This run uses the ASAP7 PDK with modified .lib files. The gates' delay, capacitance and power values were changed, so the results differ from those of the original ASAP7. The other PDK files (.lef, .gds, wire RC) are unchanged.

$ cat src/rtl/encoder83_serial.sv
// Serial 8-to-3 priority encoder: accepts an 8-bit request vector and emits
// one binary index per set bit over a valid/ready stream, flagging the last.
module encoder83_serial #(
    parameter int MSB_FIRST = 1
) (
    input  logic       clk,
    input  logic       rst_n,
    input  logic [7:0] in_vec,
    input  logic       in_valid,
    output logic       in_ready,
    output logic [2:0] out_code,
    output logic       out_valid,
    input  logic       out_ready,
    output logic       out_last,
    output logic       out_none,
    output logic [3:0] out_cnt
);

    typedef enum logic {
        IDLE,
        EMIT
    } state_t;

    state_t     state;
    logic [7:0] pend;
    logic [7:0] pend_next;

    // Index of the set bit that goes out first for the configured order.
    function automatic logic [2:0] pick(input logic [7:0] v);
        logic [2:0] idx;
        idx = 3'd0;
        if (MSB_FIRST != 0) begin
            for (int i = 0; i < 8; i++)
                if (v[i]) idx = 3'(i);
        end else begin
            for (int i = 7; i >= 0; i--)
                if (v[i]) idx = 3'(i);
        end
        return idx;
    endfunction

    function automatic logic [3:0] popcount(input logic [7:0] v);
        logic [3:0] cnt;
        cnt = 4'd0;
        for (int i = 0; i < 8; i++)
            cnt = cnt + {3'd0, v[i]};
        return cnt;
    endfunction

    // out_code always names the bit currently on offer, so it is the one to clear.
    assign pend_next = pend & ~(8'd1 << out_code);

    // NOTE: every register here is written with <= so all of them update from
    // the same pre-edge values; mixing in = would make ordering matter.
    always_ff @(posedge clk or negedge rst_n) begin
        if (!rst_n) begin
            state     <= IDLE;
            pend      <= 8'd0;
            in_ready  <= 1'b0;
            out_valid <= 1'b0;
            out_code  <= 3'd0;
            out_last  <= 1'b0;
            out_none  <= 1'b0;
            out_cnt   <= 4'd0;
        end else begin
            case (state)
                IDLE: begin
                    if (in_valid && in_ready) begin
                        state     <= EMIT;
                        pend      <= in_vec;
                        out_cnt   <= popcount(in_vec);
                        out_code  <= pick(in_vec);
                        out_last  <= (popcount(in_vec) <= 4'd1);
                        out_none  <= (in_vec == 8'd0);
                        in_ready  <= 1'b0;
                        out_valid <= 1'b1;
                    end else begin
                        in_ready <= 1'b1;
                    end
                end
                EMIT: begin
                    if (out_valid && out_ready) begin
                        if (out_last) begin
                            // Ready goes high here, but acceptance waits for the next edge.
                            state     <= IDLE;
                            out_valid <= 1'b0;
                            in_ready  <= 1'b1;
                            pend      <= 8'd0;
                        end else begin
                            pend     <= pend_next;
                            out_code <= pick(pend_next);
                            out_last <= (popcount(pend_next) <= 4'd1);
                        end
                    end
                end
                default: state <= IDLE;
            endcase
        end
    end

endmodule

$ cat config.mk
export PLATFORM = asap7
export DESIGN_NAME = encoder83_serial
export DESIGN_NICKNAME = d
export VERILOG_FILES = /design/src/rtl/encoder83_serial.sv
export SDC_FILE = /design/constraint.sdc
export NUM_CORES = 1
export LEC_CHECK = 0
export BC_NLDM_LIB_FILES = /design/modified/asap7sc7p5t_AO_RVT_FF_nldm_211120.lib /design/modified/asap7sc7p5t_INVBUF_RVT_FF_nldm_220122.lib /design/modified/asap7sc7p5t_OA_RVT_FF_nldm_211120.lib /design/modified/asap7sc7p5t_SIMPLE_RVT_FF_nldm_211120.lib /design/modified/asap7sc7p5t_SEQ_RVT_FF_nldm_220123.lib
export BUFFER_PORTS_ARGS = -buffer_cell BUFx2_ASAP7_75t_R
export CORE_UTILIZATION = 40
export CORNER = BC
export CTS_CLUSTER_DIAMETER = 10
export DETAILED_ROUTE_END_ITERATION = 8
export SYNTH_ARGS = -nofsm -noshare
export SYNTH_HDL_FRONTEND = slang
export SYNTH_SLANG_ARGS = --single-unit
$ cat constraint.sdc
# times in ps, capacitances in fF
create_clock -name clk -period 1276 [get_ports clk]
set_input_delay 255.2 -clock clk [delete_from_list [all_inputs] [get_ports clk]]
set_output_delay 255.2 -clock clk [all_outputs]
set_load 5 [all_outputs]
$ cat asap7_excerpts/config.mk
# Excerpt of asap7/config.mk
# A value set with ?= is a default, which the design's own settings replace.
export DONT_USE_CELLS          = *x1p*_ASAP7* *xp*_ASAP7*
export DONT_USE_CELLS          += SDF* ICG*
export IO_PLACER_H             ?= M4
export IO_PLACER_V             ?= M5
export PLACE_DENSITY ?= 0.60
export MIN_ROUTING_LAYER       ?= M2
export MIN_CLK_ROUTING_LAYER   ?= M4
export MAX_ROUTING_LAYER       ?= M7
$ cat asap7_excerpts/tech.lef
# Excerpt of asap7/lef/asap7_tech_1x_201209.lef
LAYER M2
  TYPE ROUTING ;
  DIRECTION HORIZONTAL ;
  WIDTH 0.018 ;
  PITCH 0.045 0.036 ;
END M2
LAYER M3
  TYPE ROUTING ;
  DIRECTION VERTICAL ;
  PITCH 0.036 ;
  WIDTH 0.018 ;
END M3
LAYER M4
  TYPE ROUTING ;
  DIRECTION HORIZONTAL ;
  PITCH 0.048 ;
  WIDTH 0.024 ;
END M4
LAYER M5
  TYPE ROUTING ;
  DIRECTION VERTICAL ;
  PITCH 0.048 ;
  WIDTH 0.024 ;
END M5
LAYER M6
  TYPE ROUTING ;
  DIRECTION HORIZONTAL ;
  PITCH 0.064 ;
  WIDTH 0.032 ;
END M6
LAYER M7
  TYPE ROUTING ;
  DIRECTION VERTICAL ;
  PITCH 0.064 ;
  WIDTH 0.032 ;
  TYPE ROUTING ;
  DIRECTION VERTICAL ;
END M7
# Excerpt of asap7/lef/asap7sc7p5t_28_R_1x_220121a.lef
SITE asap7sc7p5t
  CLASS CORE ;
  SIZE 0.054 BY 0.270 ;
END asap7sc7p5t
$ cat asap7_excerpts/setRC.tcl
# Excerpt of asap7/setRC.tcl
# kohm/um and fF/um, for estimates until the routed wires are extracted.
set_layer_rc -layer M2 -resistance 4.62311E-02 -capacitance 1.84542E-01
set_layer_rc -layer M3 -resistance 3.63251E-02 -capacitance 1.53955E-01
set_layer_rc -layer M4 -resistance 2.03083E-02 -capacitance 1.89434E-01
set_layer_rc -layer M5 -resistance 1.93005E-02 -capacitance 1.71593E-01
set_layer_rc -layer M6 -resistance 1.18619E-02 -capacitance 1.76146E-01
set_layer_rc -layer M7 -resistance 1.25311E-02 -capacitance 1.47030E-01
set_wire_rc -signal -resistance 3.23151E-02 -capacitance 1.73323E-01
set_wire_rc -clock -resistance 5.13971E-02 -capacitance 1.44549E-01
$ cat asap7_excerpts/modified/cells.lib
/* modified .lib: these are not the original PDK's values */
/* An excerpt, not the whole library; the values are the modified ones that the flow read. It holds,
   for a selection of cell families, the type with the most instances after synthesis of run 1. It
   also covers part of the worst setup path after synthesis of run 1. Delay tables are given for
   some arcs of that path, cut to the rows and columns near its slews and loads. Of an arc's
   conditions, only those that set its delay on the path are kept. Further tables are examples, with
   their first few index points only. All files have the units and conditions of the first. Other
   cells, attributes and tables are omitted. */
/* /design/modified/asap7sc7p5t_AO_RVT_FF_nldm_211120.lib (modified) */
library (asap7sc7p5t_AO_RVT_FF_nldm_211120) {
  delay_model : table_lookup;
  capacitive_load_unit (1,ff);
  leakage_power_unit : "1pW";
  time_unit : "1ps";
  voltage_unit : "1V";
  input_threshold_pct_fall : 50;
  input_threshold_pct_rise : 50;
  nom_voltage : 0.77;
  output_threshold_pct_fall : 50;
  output_threshold_pct_rise : 50;
  slew_lower_threshold_pct_fall : 10;
  slew_lower_threshold_pct_rise : 10;
  slew_upper_threshold_pct_fall : 90;
  slew_upper_threshold_pct_rise : 90;
  lu_table_template (delay_template_7x7_x1) {
    variable_1 : input_net_transition;
    variable_2 : total_output_net_capacitance;
  }
  power_lut_template (power_template_7x7_x1) {
    variable_1 : input_transition_time;
    variable_2 : total_output_net_capacitance;
  }
  cell (AO21x1_ASAP7_75t_R) {
    area : 0.08748;
    leakage_power () {
      value : 82.0151;
    }
    pin (Y) {
      direction : output;
      function : "(A1 * A2) + (B)";
      internal_power () {
        related_pin : "B";
        when : "(!A1 * !A2)";
        rise_power (power_template_7x7_x1) {
          index_1 ("5, 10");
          index_2 ("0.72, 1.44");
          values ( \
            "0.132037, 0.138248", \
            "0.125697, 0.130808" \
          );
        }
      }
    }
    pin (A1) {
      direction : input;
      capacitance : 0.551807;
    }
    pin (A2) {
      direction : input;
      capacitance : 0.564414;
    }
    pin (B) {
      direction : input;
      capacitance : 0.564672;
    }
  }
  cell (AO21x2_ASAP7_75t_R) {
    area : 0.10206;
    pin (Y) {
      direction : output;
      function : "(A1 * A2) + (B)";
      timing () {
        related_pin : "A2";
        timing_sense : positive_unate;
        timing_type : combinational;
        cell_rise (delay_template_7x7_x1) {
          index_1 ("5, 10, 20");
          index_2 ("1.44, 2.88");
          values ( \
            "22.4546, 26.2298", \
            "24.6978, 28.4134", \
            "28.5751, 32.3302" \
          );
        }
      }
    }
    pin (A1) {
      direction : input;
      capacitance : 0.551475;
    }
    pin (A2) {
      direction : input;
      capacitance : 0.565647;
    }
    pin (B) {
      direction : input;
      capacitance : 0.565872;
    }
  }
}
/* /design/modified/asap7sc7p5t_INVBUF_RVT_FF_nldm_220122.lib (modified) */
library (asap7sc7p5t_INVBUF_RVT_FF_nldm_211120) {
  lu_table_template (delay_template_7x7_x1) {
    variable_1 : input_net_transition;
    variable_2 : total_output_net_capacitance;
  }
  power_lut_template (power_template_7x7_x1) {
    variable_1 : input_transition_time;
    variable_2 : total_output_net_capacitance;
  }
  cell (BUFx3_ASAP7_75t_R) {
    area : 0.08748;
    leakage_power () {
      value : 105.677;
    }
    pin (Y) {
      direction : output;
      function : "A";
      timing () {
        related_pin : "A";
        timing_sense : positive_unate;
        timing_type : combinational;
        cell_rise (delay_template_7x7_x1) {
          index_1 ("5, 10");
          index_2 ("1.44, 2.88");
          values ( \
            "17.3986, 19.9061", \
            "19.6917, 22.1664" \
          );
        }
      }
    }
    pin (A) {
      direction : input;
      capacitance : 0.804475;
    }
  }
  cell (INVx1_ASAP7_75t_R) {
    area : 0.04374;
    leakage_power () {
      value : 40.4441;
    }
    pin (Y) {
      direction : output;
      function : "!A";
      timing () {
        related_pin : "A";
        timing_sense : negative_unate;
        timing_type : combinational;
        cell_fall (delay_template_7x7_x1) {
          index_1 ("20, 40, 80");
          index_2 ("1.44, 2.88");
          values ( \
            "8.22976, 11.6307", \
            "10.5435, 15.1424", \
            "13.3852, 19.457" \
          );
        }
      }
      internal_power () {
        related_pin : "A";
        rise_power (power_template_7x7_x1) {
          index_1 ("5, 10");
          index_2 ("0.72, 1.44, 2.88");
          values ( \
            "0.167042, 0.172038, 0.176137", \
            "0.160833, 0.163839, 0.166883" \
          );
        }
      }
    }
    pin (A) {
      direction : input;
      capacitance : 0.840971;
    }
  }
}
/* /design/modified/asap7sc7p5t_OA_RVT_FF_nldm_211120.lib (modified) */
library (asap7sc7p5t_OA_RVT_FF_nldm_211120) {
  lu_table_template (delay_template_7x7_x1) {
    variable_1 : input_net_transition;
    variable_2 : total_output_net_capacitance;
  }
  cell (OA21x2_ASAP7_75t_R) {
    area : 0.10206;
    leakage_power () {
      value : 149.175;
    }
    pin (Y) {
      direction : output;
      function : "(A1 * B) + (A2 * B)";
      timing () {
        related_pin : "B";
        timing_sense : positive_unate;
        timing_type : combinational;
        when : "(A1 * !A2)";
        cell_rise (delay_template_7x7_x1) {
          index_1 ("5, 10, 20, 40");
          index_2 ("1.44, 2.88");
          values ( \
            "15.734, 18.2084", \
            "16.6245, 19.0974", \
            "18.3637, 20.833", \
            "21.0616, 23.5953" \
          );
        }
      }
    }
    pin (A1) {
      direction : input;
      capacitance : 0.810048;
    }
    pin (A2) {
      direction : input;
      capacitance : 0.849522;
    }
    pin (B) {
      direction : input;
      capacitance : 0.833581;
    }
  }
}
/* /design/modified/asap7sc7p5t_SIMPLE_RVT_FF_nldm_211120.lib (modified) */
library (asap7sc7p5t_SIMPLE_RVT_FF_nldm_250407) {
  lu_table_template (delay_template_7x7) {
    variable_1 : input_net_transition;
    variable_2 : total_output_net_capacitance;
  }
  cell (AND2x2_ASAP7_75t_R) {
    area : 0.08748;
    cell_leakage_power : 71.2838;
    leakage_power () {
      value : 71.2838;
    }
    pin (Y) {
      direction : output;
      function : "(A * B)";
    }
    pin (A) {
      direction : input;
      capacitance : 0.62208;
    }
    pin (B) {
      direction : input;
      capacitance : 0.634712;
    }
  }
  cell (AND4x1_ASAP7_75t_R) {
    area : 0.10206;
    pin (Y) {
      direction : output;
      function : "(A * B * C * D)";
      timing () {
        related_pin : "D";
        timing_sense : positive_unate;
        timing_type : combinational;
        cell_rise (delay_template_7x7) {
          index_1 ("20, 40, 80");
          index_2 ("0.72, 1.44, 2.88");
          values ( \
            "28.7403, 32.3165, 38.3086", \
            "30.5211, 34.1858, 40.2766", \
            "33.1691, 36.9087, 43.0999" \
          );
        }
      }
    }
    pin (A) {
      direction : input;
      capacitance : 0.723349;
    }
    pin (B) {
      direction : input;
      capacitance : 0.675245;
    }
    pin (C) {
      direction : input;
      capacitance : 0.673322;
    }
    pin (D) {
      direction : input;
      capacitance : 0.693062;
    }
  }
  cell (FAx1_ASAP7_75t_R) {
    area : 0.20412;
    cell_leakage_power : 235.597;
    leakage_power () {
      value : 235.597;
    }
    pin (CON) {
      direction : output;
      function : "(!A * !B) + (!A * !CI) + (!B * !CI)";
      timing () {
        related_pin : "CI";
        timing_sense : negative_unate;
        timing_type : combinational;
        when : "(!A * B)";
        cell_rise (delay_template_7x7) {
          index_1 ("10, 20");
          index_2 ("0.72, 1.44, 2.88, 5.76");
          values ( \
            "17.8802, 22.569, 31.7197, 49.6991", \
            "21.5783, 26.246, 35.4062, 53.4512" \
          );
        }
      }
    }
    pin (SN) {
      direction : output;
      function : "(A * B * !CI) + (A * !B * CI) + (!A * B * CI) + (!A * !B * !CI)";
    }
    pin (A) {
      direction : input;
      capacitance : 2.32934;
    }
    pin (B) {
      direction : input;
      capacitance : 2.55586;
    }
    pin (CI) {
      direction : input;
      capacitance : 1.88247;
    }
  }
  cell (NAND2x1_ASAP7_75t_R) {
    area : 0.08748;
    cell_leakage_power : 110.995;
    leakage_power () {
      value : 110.995;
    }
    pin (Y) {
      direction : output;
      function : "(!A) + (!B)";
      timing () {
        related_pin : "A";
        timing_sense : negative_unate;
        timing_type : combinational;
        cell_rise (delay_template_7x7) {
          index_1 ("5, 10, 20");
          index_2 ("0.72, 1.44, 2.88");
          values ( \
            "7.75494, 9.7572, 13.6493", \
            "9.39398, 11.4082, 15.3268", \
            "12.2943, 14.6909, 18.764" \
          );
        }
      }
    }
    pin (A) {
      direction : input;
      capacitance : 1.35951;
    }
    pin (B) {
      direction : input;
      capacitance : 1.36149;
    }
  }
  cell (NOR2x1_ASAP7_75t_R) {
    area : 0.08748;
    cell_leakage_power : 61.9284;
    leakage_power () {
      value : 61.9284;
    }
    pin (Y) {
      direction : output;
      function : "(!A * !B)";
      timing () {
        related_pin : "A";
        timing_sense : negative_unate;
        timing_type : combinational;
        cell_rise (delay_template_7x7) {
          index_1 ("5, 10");
          index_2 ("0.72, 1.44, 2.88");
          values ( \
            "6.45256, 8.24906, 11.7628", \
            "7.61158, 9.46542, 12.9967" \
          );
        }
      }
    }
    pin (A) {
      direction : input;
      capacitance : 1.35091;
    }
    pin (B) {
      direction : input;
      capacitance : 1.3692;
    }
  }
  cell (OR3x1_ASAP7_75t_R) {
    area : 0.08748;
    cell_leakage_power : 58.2454;
    leakage_power () {
      value : 58.2454;
    }
    pin (Y) {
      direction : output;
      function : "(A) + (B) + (C)";
      timing () {
        related_pin : "B";
        timing_sense : positive_unate;
        timing_type : combinational;
        cell_fall (delay_template_7x7) {
          index_1 ("40, 80");
          index_2 ("0.72, 1.44");
          values ( \
            "21.8295, 24.0469", \
            "26.4155, 28.7414" \
          );
        }
      }
    }
    pin (A) {
      direction : input;
      capacitance : 0.614473;
    }
    pin (B) {
      direction : input;
      capacitance : 0.576396;
    }
    pin (C) {
      direction : input;
      capacitance : 0.607492;
    }
  }
  cell (TIEHIx1_ASAP7_75t_R) {
    area : 0.04374;
    cell_leakage_power : 0.994573;
    leakage_power () {
      value : 0.994573;
    }
    pin (H) {
      direction : output;
      function : "1";
    }
  }
  cell (XNOR2x2_ASAP7_75t_R) {
    area : 0.16038;
    cell_leakage_power : 138.929;
    leakage_power () {
      value : 138.929;
    }
    pin (Y) {
      direction : output;
      function : "(A * B) + (!A * !B)";
      timing () {
        related_pin : "A";
        timing_sense : non_unate;
        timing_type : combinational;
        cell_rise (delay_template_7x7) {
          index_1 ("5, 10, 20");
          index_2 ("1.44, 2.88, 5.76");
          values ( \
            "20.1132, 22.3126, 26.2613", \
            "21.234, 23.4386, 27.3833", \
            "23.1955, 25.3973, 29.3522" \
          );
        }
      }
    }
    pin (A) {
      direction : input;
      capacitance : 0.974016;
    }
    pin (B) {
      direction : input;
      capacitance : 0.912906;
    }
  }
}
/* /design/modified/asap7sc7p5t_SEQ_RVT_FF_nldm_220123.lib (modified) */
library (asap7sc7p5t_SEQ_RVT_FF_nldm_220123) {
  lu_table_template (delay_template_7x7) {
    variable_1 : input_net_transition;
    variable_2 : total_output_net_capacitance;
  }
  power_lut_template (passive_power_template_7x1) {
    variable_1 : input_transition_time;
  }
  cell (DFFASRHQNx1_ASAP7_75t_R) {
    area : 0.37908;
    leakage_power () {
      value : 232.619;
    }
    pin (QN) {
      direction : output;
      function : "IQN";
      timing () {
        related_pin : "CLK";
        timing_sense : non_unate;
        timing_type : rising_edge;
        cell_rise (delay_template_7x7) {
          index_1 ("5, 10, 20");
          index_2 ("0.72, 1.44");
          values ( \
            "38.4217, 42.0948", \
            "39.9974, 43.681", \
            "42.8135, 46.4976" \
          );
        }
      }
    }
    pin (CLK) {
      direction : input;
      capacitance : 0.422648;
      internal_power () {
        when : "(!D * !RESETN * !SETN * !QN)";
        rise_power (passive_power_template_7x1) {
          index_1 ("5, 10");
          values ( \
            "0.4014, 0.395592" \
          );
        }
      }
    }
    pin (D) {
      direction : input;
      capacitance : 0.52368;
    }
    pin (RESETN) {
      direction : input;
      capacitance : 0.674444;
    }
    pin (SETN) {
      direction : input;
      capacitance : 0.978146;
    }
    ff (IQN,IQNN) {
      clear : "!SETN";
      clocked_on : "CLK";
      next_state : "!D";
      preset : "!RESETN";
    }
  }
}
The following results are with the modified .lib, not the original.
# The excerpt's cells in the synthesized netlist of run 1
[synth_cell_usage]
columns = ["cell", "n", "total_area_um2"]
rows = [
  ["AO21x1", 30, 2.624],
  ["INVx1", 28, 1.225],
  ["DFFASRHQNx1", 20, 7.582],
  ["AND2x2", 12, 1.050],
  ["OA21x2", 10, 1.021],
  ["OR3x1", 9, 0.787],
  ["NAND2x1", 5, 0.437],
  ["FAx1", 4, 0.816],
  ["NOR2x1", 4, 0.350],
  ["AND4x1", 3, 0.306],
  ["BUFx3", 3, 0.262],
  ["XNOR2x2", 2, 0.321],
  ["AO21x2", 1, 0.102],
  ["TIEHIx1", 1, 0.044],
  ["types not in the excerpt (23)", 54, 6.648],
  ["total", 186, 23.576],
]

# Slew, load and delay along the worst setup path after synthesis of run 1
# OpenSTA, ideal clock, no wires.
[synth_launch]
path_kind = "input-to-reg"
port_arrival_ps = 255.2
[synth_path_arcs]
columns = ["cell", "arc", "edges", "input_slew_ps", "fanout", "load_fF", "arc_delay_ps", "t_out_ps"]
rows = [
  ["INVx1", "A -> Y", "fall -> rise", 0.0, 2, 3.35, 8.5, 263.7],
  ["FAx1", "B -> SN", "rise -> rise", 17.0, 1, 1.88, 50.2, 313.9],
  ["FAx1", "CI -> CON", "rise -> fall", 53.3, 2, 2.72, 38.9, 352.8],
  ["FAx1", "CON -> SN", "fall -> rise", 52.0, 1, 0.84, 22.8, 375.6],
  ["INVx1", "A -> Y", "rise -> fall", 39.4, 1, 1.88, 11.9, 387.5],
  ["FAx1", "CI -> CON", "fall -> rise", 14.6, 1, 2.33, 29.9, 417.4],
  ["FAx1", "A -> SN", "rise -> fall", 50.5, 4, 3.24, 82.8, 500.3],
  ["OR3x1", "B -> Y", "fall -> fall", 70.6, 1, 0.97, 26.1, 526.4],
  ["AOI21x1", "A2 -> Y", "fall -> rise", 9.4, 2, 1.11, 14.4, 540.8],
  ["AND4x1", "D -> Y", "rise -> rise", 29.6, 1, 0.83, 30.2, 570.9],
  ["OA21x2", "B -> Y", "rise -> rise", 14.0, 1, 0.57, 15.8, 586.7],
  ["AO21x2", "A2 -> Y", "rise -> rise", 6.2, 1, 0.52, 20.6, 607.3],
]
[synth_capture]
arrival_time_ps = 607.3
t_required_ps = 1260.6
slack_ps = 653.2

The following results are with the modified .lib, not the original.
==> results.sh, run 1 <==
export IMPL_status="finished clean"
export IMPL_cts_tree="done"
export IMPL_htreeDepth=1
export IMPL_critPathArrivalTime_ps=654
export IMPL_final_core_utilization=0.466
export IMPL_area_growth_synth_to_final_pct=13.8
export IMPL_final_period_minus_worst_setup_slack_ps=616
export IMPL_vdd_ir_drop_worst_v=0.000878
export IMPL_grtUsageTotal=0.0696
export IMPL_timing_hold_worst_class="flip-flop to flip-flop"
export IMPL_post_cts_setup_buffer_count=0
export IMPL_post_synth_top_area_fraction=0.322
export IMPL_cell_count_of_the_worst_hold_path=1
export IMPL_switchingPower_mw=0.0887
export IMPL_critical_path_class="input port to flip-flop"
export IMPL_drc=0
export IMPL_finalSetupViolCount=0
export IMPL_postSynthCellCount=186
export IMPL_top_ff_cell_synth="DFFASRHQNx1_ASAP7_75t_R"
export IMPL_combinationalPowerShare=0.625
export IMPL_post_cts_resized_instances=0
export IMPL_drive_gt1_frac=0.299
export IMPL_clock_latency_ps=51
export IMPL_grt_max_degree=21
export IMPL_main_area_contributors_after_synthesis="DFFASRHQNx1_ASAP7_75t_R, AO21x1_ASAP7_75t_R, INVx1_ASAP7_75t_R"
export IMPL_cts_made_buffers=3
export IMPL_timing_critical_path_required_ps=1314
export IMPL_dp_cells=274
export IMPL_place_hpwl_um=396
export IMPL_antennaDiodeCount=0
export IMPL_timing_max_cap_violations=0
export IMPL_totalNegativeSetupSlack_ps=0
export IMPL_synth_lib_cells_used_distinct=37
export IMPL_worst_setup_path_startpoint="in_vec[3]"
export IMPL_cp_start_kind="input port"
export IMPL_asyncSetResetFlopFracSynth=1.00
export IMPL_fin_hold_ws_ps=42.4
export IMPL_cp_max_fo=4
export IMPL_max_slew_headroom_at_the_worst_pin=0.646
export IMPL_final_setup_skew_ps=3.28
export IMPL_die_area_um2=93.6
export IMPL_timing_critical_path_to_type="flip-flop"
export IMPL_power_switching_share=0.442
export IMPL_rsz_0062_raised_after_global_routing="false"
export IMPL_synth_top_cell_by_area="DFFASRHQNx1_ASAP7_75t_R"
export IMPL_report_final_hold_viol_count=0
export IMPL_layout_area_seq_um2=7.58
export IMPL_power_per_cell_area_mw_per_mm2=7490
export IMPL_multiInputGateArea_um2=13.5
export IMPL_synth_top_cells_by_count="AO21x1_ASAP7_75t_R, INVx1_ASAP7_75t_R, DFFASRHQNx1_ASAP7_75t_R"
export IMPL_max_clock_freq_ghz=1.62
export IMPL_part_of_the_yosys_area_used_for_sequential_elements=0.322
export IMPL_syn_cell_area_um2=23.6
export IMPL_ff2ff_setup_slack_ps=994
export IMPL_initial_core_util=0.410
export IMPL_worst_slew_pin_transition_ps=113
export IMPL_globalRouteOverflowTotal=0
export IMPL_num_fill_cells=338
export IMPL_p_leak_nw=14.0
export IMPL_rows=28
export IMPL_die_width_um=9.68
export IMPL_clk_pin_slew_worst_paths_ps=33
export IMPL_vias_per_cell=6.48
export IMPL_drtIter0Drc=53
export IMPL_fin_crit_share=0.483
export IMPL_final_instance_area_um2=26.8
export IMPL_clock_tree_buffer_depth=2
export IMPL_finalNetCount=239
export IMPL_p_int_mw=0.112
export IMPL_post_cts_hold_buffers=0
export IMPL_critPathCapture="out_last$_DFFE_PN0P_"
export IMPL_worstReg2RegEnd="out_last$_DFFE_PN0P_"
export IMPL_grt_first_pass_wirelength_um=803
export IMPL_first_global_vias=1637
export IMPL_timing_reg2reg_worst_path_depth=7
export IMPL_share_seq_of_total_power=0.327
export IMPL_detail_route_antenna_nets=0
export IMPL_sinks_on_the_clock_net=20
export IMPL_power_frac_clock=0.048
export IMPL_port_buffers=22
export IMPL_placedInstanceArea_um2=26.6
export IMPL_r2r_start="out_code[0]$_DFFE_PN0P_"
export IMPL_drt_total_wl_um=505
export IMPL_gp_congestion=0.530
export IMPL_synth_area_per_cell_um2=0.127
export IMPL_floorplan_core_area_um2=57.6
export IMPL_top_level_ports=23
export IMPL_wl_per_cell_um=1.82
export IMPL_synth_seq_cells=20
export IMPL_yosys_warnings=1
export IMPL_firstDrtPassIters=2
export IMPL_synth_most_common_cell="AO21x1_ASAP7_75t_R"
export IMPL_vias=1794
export IMPL_die_y_um=9.68
export IMPL_clockRootBuffer="BUFx2_ASAP7_75t_R"
export IMPL_report_final_slew_viol_count=0
export IMPL_layout_cells_non_filler=277
==> critical path: stages <==
cell and delay [ps]:
BUFx2_ASAP7_75t_R 21, INVx1_ASAP7_75t_R 12, FAx1_ASAP7_75t_R 54, FAx1_ASAP7_75t_R 65, INVx1_ASAP7_75t_R 12, FAx1_ASAP7_75t_R 31, FAx1_ASAP7_75t_R 90, OR3x1_ASAP7_75t_R 29
AOI21x1_ASAP7_75t_R 16, AND4x1_ASAP7_75t_R 31, OA21x2_ASAP7_75t_R 16, AO21x2_ASAP7_75t_R 21
==> placed cells by master (no fill, tap or decap), types with 2 or more instances in the layout <==
master and n:
AO21x1_ASAP7_75t_R 30, INVx1_ASAP7_75t_R 28, BUFx2_ASAP7_75t_R 25, DFFASRHQNx1_ASAP7_75t_R 20
TIEHIx1_ASAP7_75t_R 20, AND2x2_ASAP7_75t_R 12, AOI21x1_ASAP7_75t_R 10, OA21x2_ASAP7_75t_R 10
OR3x1_ASAP7_75t_R 9, NAND2x1_ASAP7_75t_R 5, AO22x1_ASAP7_75t_R 4, NOR2x1_ASAP7_75t_R 4
AND3x1_ASAP7_75t_R 4, OA211x2_ASAP7_75t_R 4, OR4x1_ASAP7_75t_R 4, OAI21x1_ASAP7_75t_R 4
FAx1_ASAP7_75t_R 4, AND4x1_ASAP7_75t_R 3, AND2x4_ASAP7_75t_R 2, AO32x1_ASAP7_75t_R 2
AO221x1_ASAP7_75t_R 2, AOI211x1_ASAP7_75t_R 2, XNOR2x2_ASAP7_75t_R 2
==> how the worst min path moves through the flow <==
stage / endpoint / slack [ps] / startpoint
finish: out_cnt[2]$_DFFE_PN0P_ / 42 / out_cnt[2]$_DFFE_PN0P_
global route: out_cnt[2]$_DFFE_PN0P_ / 44 / out_cnt[2]$_DFFE_PN0P_
CTS: out_none$_DFFE_PN0P_ / 42 / out_none$_DFFE_PN0P_
detailed placement: out_none$_DFFE_PN0P_ / 41 / out_none$_DFFE_PN0P_
global placement: out_cnt[2]$_DFFE_PN0P_ / 41 / out_cnt[2]$_DFFE_PN0P_
floorplan: out_none$_DFFE_PN0P_ / 40 / out_none$_DFFE_PN0P_
==> metrics by stage <==
step / setup WS (ps) / power, mW
final: 660 / 0.201
after global routing: 649 / 0.207
after CTS: 660 / 0.201
after detailed placement: 606 / 0.192
after global placement: 616 / 0.192
after floorplan: 653 / 0.181
==> state kept, by name, indices dropped and copies added (netlist names) <==
signal,flops
pend,8
out_cnt,4
out_code,3
in_ready,1
out_last,1
out_none,1
out_valid,1
state,1
==> routing by layer <==
layer  wire, µm  global-route usage  up-vias
M1            -                   -      683
M2          200               0.165     1004
M3          254               0.139       96
M4           43              0.0176       11
M5            7              0.0164        0
M6            0                   0        0
M7            0                   0        -
==> power by group through the flow <==
stage | registers, mW | clock network (mW) | logic, mW
floorplan | 0.0553 | 0 | 0.125
global placement | 0.0666 | 0 | 0.125
detailed placement | 0.0665 | 0 | 0.125
CTS | 0.0656 | 0.00976 | 0.126
global route | 0.0668 | 0.0104 | 0.130
finish | 0.0657 | 0.00959 | 0.126
==> cell type report <==
type / instances / share of cell area
Multi-Input combinational cell: 125 / 0.502
Sequential cell: 20 / 0.283
Tap cell: 56 / 0.0609
Timing Repair Buffer: 22 / 0.0598
Inverter: 31 / 0.0538
Tie cell: 20 / 0.0326
Clock buffer: 3 / 0.00815
==> cell families (layout without fill, tap and decap cells) <==
| family | Yosys count | in the layout | share of synthesized area |
|---|---|---|---|
| fa+ha+maj | 5 | 5 | 0.0402 |
| buf+inv | 40 | 56 | 0.105 |
| other cells | 1 | 20 | 0.00186 |
| simple gates | 45 | 45 | 0.181 |
| flops | 20 | 20 | 0.322 |
| compound gates | 72 | 72 | 0.330 |
| xor+xnor | 3 | 3 | 0.0204 |
(Power assumes the default switching activity.)
==> run 2: changes to the inputs <==
Clock period 1276 ps to 538 ps, I/O delays scaled along.
The following results are with the modified .lib, not the original.
==> run 2 against run 1 <==
Effect of this change: setup slack got worse by 590 ps; count of clock-buffer cells in the layout did not move; sequential cell count stayed put; wire length increased by 0.59%; critical path depth stayed put; global-route usage grew 0.17 points; highest routed layer unchanged.
==> results.sh, run 2 (synthesis gave the netlist of run 1 again) <==
export IMPL_die_y_um=9.68
export IMPL_drc=0
export IMPL_placedInstanceArea_um2=26.6
export IMPL_clockRootBuffer="BUFx2_ASAP7_75t_R"
export IMPL_finalSetupViolCount=0
export IMPL_timing_critical_path_to_type="flip-flop"
export IMPL_vias_per_cell=6.61
export IMPL_first_global_vias=1717
export IMPL_cp_start_kind="input port"
export IMPL_drtIter0Drc=42
export IMPL_clk_pin_slew_worst_paths_ps=35
export IMPL_timing_critical_path_required_ps=577
export IMPL_globalRouteOverflowTotal=0
export IMPL_final_setup_skew_ps=3.50
export IMPL_critPathArrivalTime_ps=506
export IMPL_power_frac_clock=0.051
export IMPL_p_leak_nw=14.1
export IMPL_finalNetCount=239
export IMPL_totalNegativeSetupSlack_ps=0
export IMPL_power_switching_share=0.442
export IMPL_combinationalPowerShare=0.623
export IMPL_largest_reg_flops=8
export IMPL_clock_tree_buffer_depth=2
export IMPL_cp_max_fo=4
export IMPL_max_clock_freq_ghz=2.14
export IMPL_total_length_of_routed_m4_wires_um=48
export IMPL_r2r_start="out_code[0]$_DFFE_PN0P_"
export IMPL_timing_reg2reg_worst_path_depth=7
export IMPL_initial_core_util=0.410
export IMPL_dp_cells=274
export IMPL_share_seq_of_total_power=0.326
export IMPL_post_cts_resized_instances=0
export IMPL_place_hpwl_um=389
export IMPL_grt_max_degree=21
export IMPL_port_buffers=22
export IMPL_fin_crit_share=0.867
export IMPL_rows=28
export IMPL_clock_latency_ps=53
export IMPL_layout_commonest_cell="AO21x1_ASAP7_75t_R"
export IMPL_worst_setup_path_startpoint="in_vec[3]"
export IMPL_post_cts_setup_buffer_count=0
export IMPL_ff2ff_setup_slack_ps=259
export IMPL_vias=1837
export IMPL_cts_made_buffers=3
export IMPL_gp_congestion=0.511
export IMPL_die_width_um=9.68
export IMPL_post_cts_hold_buffers=0
export IMPL_antennaDiodeCount=0
export IMPL_detail_route_wirelength_m2_um=200
export IMPL_timing_max_cap_violations=0
export IMPL_largest_registers="pend (8), out_cnt (4), out_code (3)"
export IMPL_switchingPower_mw=0.211
export IMPL_firstDrtPassIters=2
export IMPL_htreeDepth=1
export IMPL_critPathCapture="out_last$_DFFE_PN0P_"
export IMPL_dpl_worst_slack_ps=19.0
export IMPL_detail_route_antenna_nets=0
export IMPL_vdd_ir_drop_worst_v=0.00239
export IMPL_worst_slew_pin_transition_ps=110
export IMPL_final_instance_area_um2=26.9
export IMPL_mostFrequentLayoutCells="AO21x1_ASAP7_75t_R, INVx1_ASAP7_75t_R, BUFx2_ASAP7_75t_R, DFFASRHQNx1_ASAP7_75t_R, TIEHIx1_ASAP7_75t_R"
export IMPL_max_slew_headroom_at_the_worst_pin=0.656
export IMPL_worstReg2RegEnd="out_last$_DFFE_PN0P_"
export IMPL_grt_first_pass_wirelength_um=827
export IMPL_drive_gt1_frac=0.297
export IMPL_drt_total_wl_um=508
export IMPL_timing_hold_worst_class="flip-flop to flip-flop"
export IMPL_grtUsageTotal=0.0713
export IMPL_area_growth_synth_to_final_pct=14.0
export IMPL_report_final_slew_viol_count=0
export IMPL_rsz_0062_raised_after_global_routing="false"
export IMPL_cts_tree="done"
export IMPL_wl_per_cell_um=1.83
export IMPL_register_containing_the_most_flip_flops_in_the_final_layout="pend"
export IMPL_layout_cells_non_filler=278
export IMPL_final_core_utilization=0.467
export IMPL_total_power_mw=0.478
export IMPL_final_period_minus_worst_setup_slack_ps=466
export IMPL_die_area_um2=93.6
export IMPL_m3RoutedLength_um=246
export IMPL_p_int_mw=0.267
export IMPL_top_level_ports=23
export IMPL_fin_hold_ws_ps=42.2
export IMPL_status="finished clean"
export IMPL_power_per_cell_area_mw_per_mm2=17800
export IMPL_sinks_on_the_clock_net=20
export IMPL_critical_path_class="input port to flip-flop"
export IMPL_floorplan_core_area_um2=57.6
export IMPL_report_final_hold_viol_count=0
export IMPL_worst_slack_ps=71.6
==> run 2: layout make-up <==
class	instances	area [µm²]
clock buffers	3	0.219
clock inverters	1	0.0437
fillers	355	30.7
inverters	31	1.44
multi-input cells	125	13.5
flip-flops and latches	20	7.58
well taps	56	1.63
tie cells	20	0.875
repair buffers	22	1.60
==> run 2: how the worst min path moves through the flow <==
stage | start | to | slack [ps] | depth (start not counted)
final | out_none$_DFFE_PN0P_ | out_none$_DFFE_PN0P_ | 42 | 1
after global routing | out_none$_DFFE_PN0P_ | out_none$_DFFE_PN0P_ | 43 | 1
after CTS | out_cnt[2]$_DFFE_PN0P_ | out_cnt[2]$_DFFE_PN0P_ | 42 | 1
after detailed placement | out_cnt[2]$_DFFE_PN0P_ | out_cnt[2]$_DFFE_PN0P_ | 41 | 1
after global placement | out_none$_DFFE_PN0P_ | out_none$_DFFE_PN0P_ | 41 | 1
after floorplan | out_none$_DFFE_PN0P_ | out_none$_DFFE_PN0P_ | 40 | 1
==> run 2: layer usage <==
| layer | share of wire | track usage |
|---|---|---|
| M7 | 0 | 0 |
| M6 | 0 | 0 |
| M5 | 0.024 | 0.0183 |
| M4 | 0.094 | 0.0180 |
| M3 | 0.48 | 0.140 |
| M2 | 0.39 | 0.170 |
==> run 2: critical path, cell delays in order <==
cell	delay, ps
BUFx2_ASAP7_75t_R	21
INVx1_ASAP7_75t_R	12
FAx1_ASAP7_75t_R	54
FAx1_ASAP7_75t_R	65
INVx1_ASAP7_75t_R	12
FAx1_ASAP7_75t_R	31
FAx1_ASAP7_75t_R	89
OR3x1_ASAP7_75t_R	29
AOI21x1_ASAP7_75t_R	16
AND4x1_ASAP7_75t_R	31
OA21x2_ASAP7_75t_R	16
AO21x2_ASAP7_75t_R	21
==> run 2: power groups by stage <==
stage | clock [mW] | combinational [mW] | sequential (mW)
6_report | 0.0244 | 0.298 | 0.156
3_3_place_gp | 0 | 0.298 | 0.158
3_5_place_dp | 0 | 0.297 | 0.158
4_1_cts | 0.0246 | 0.298 | 0.156
5_1_grt | 0.0264 | 0.310 | 0.158
2_1_floorplan | 0 | 0.297 | 0.131
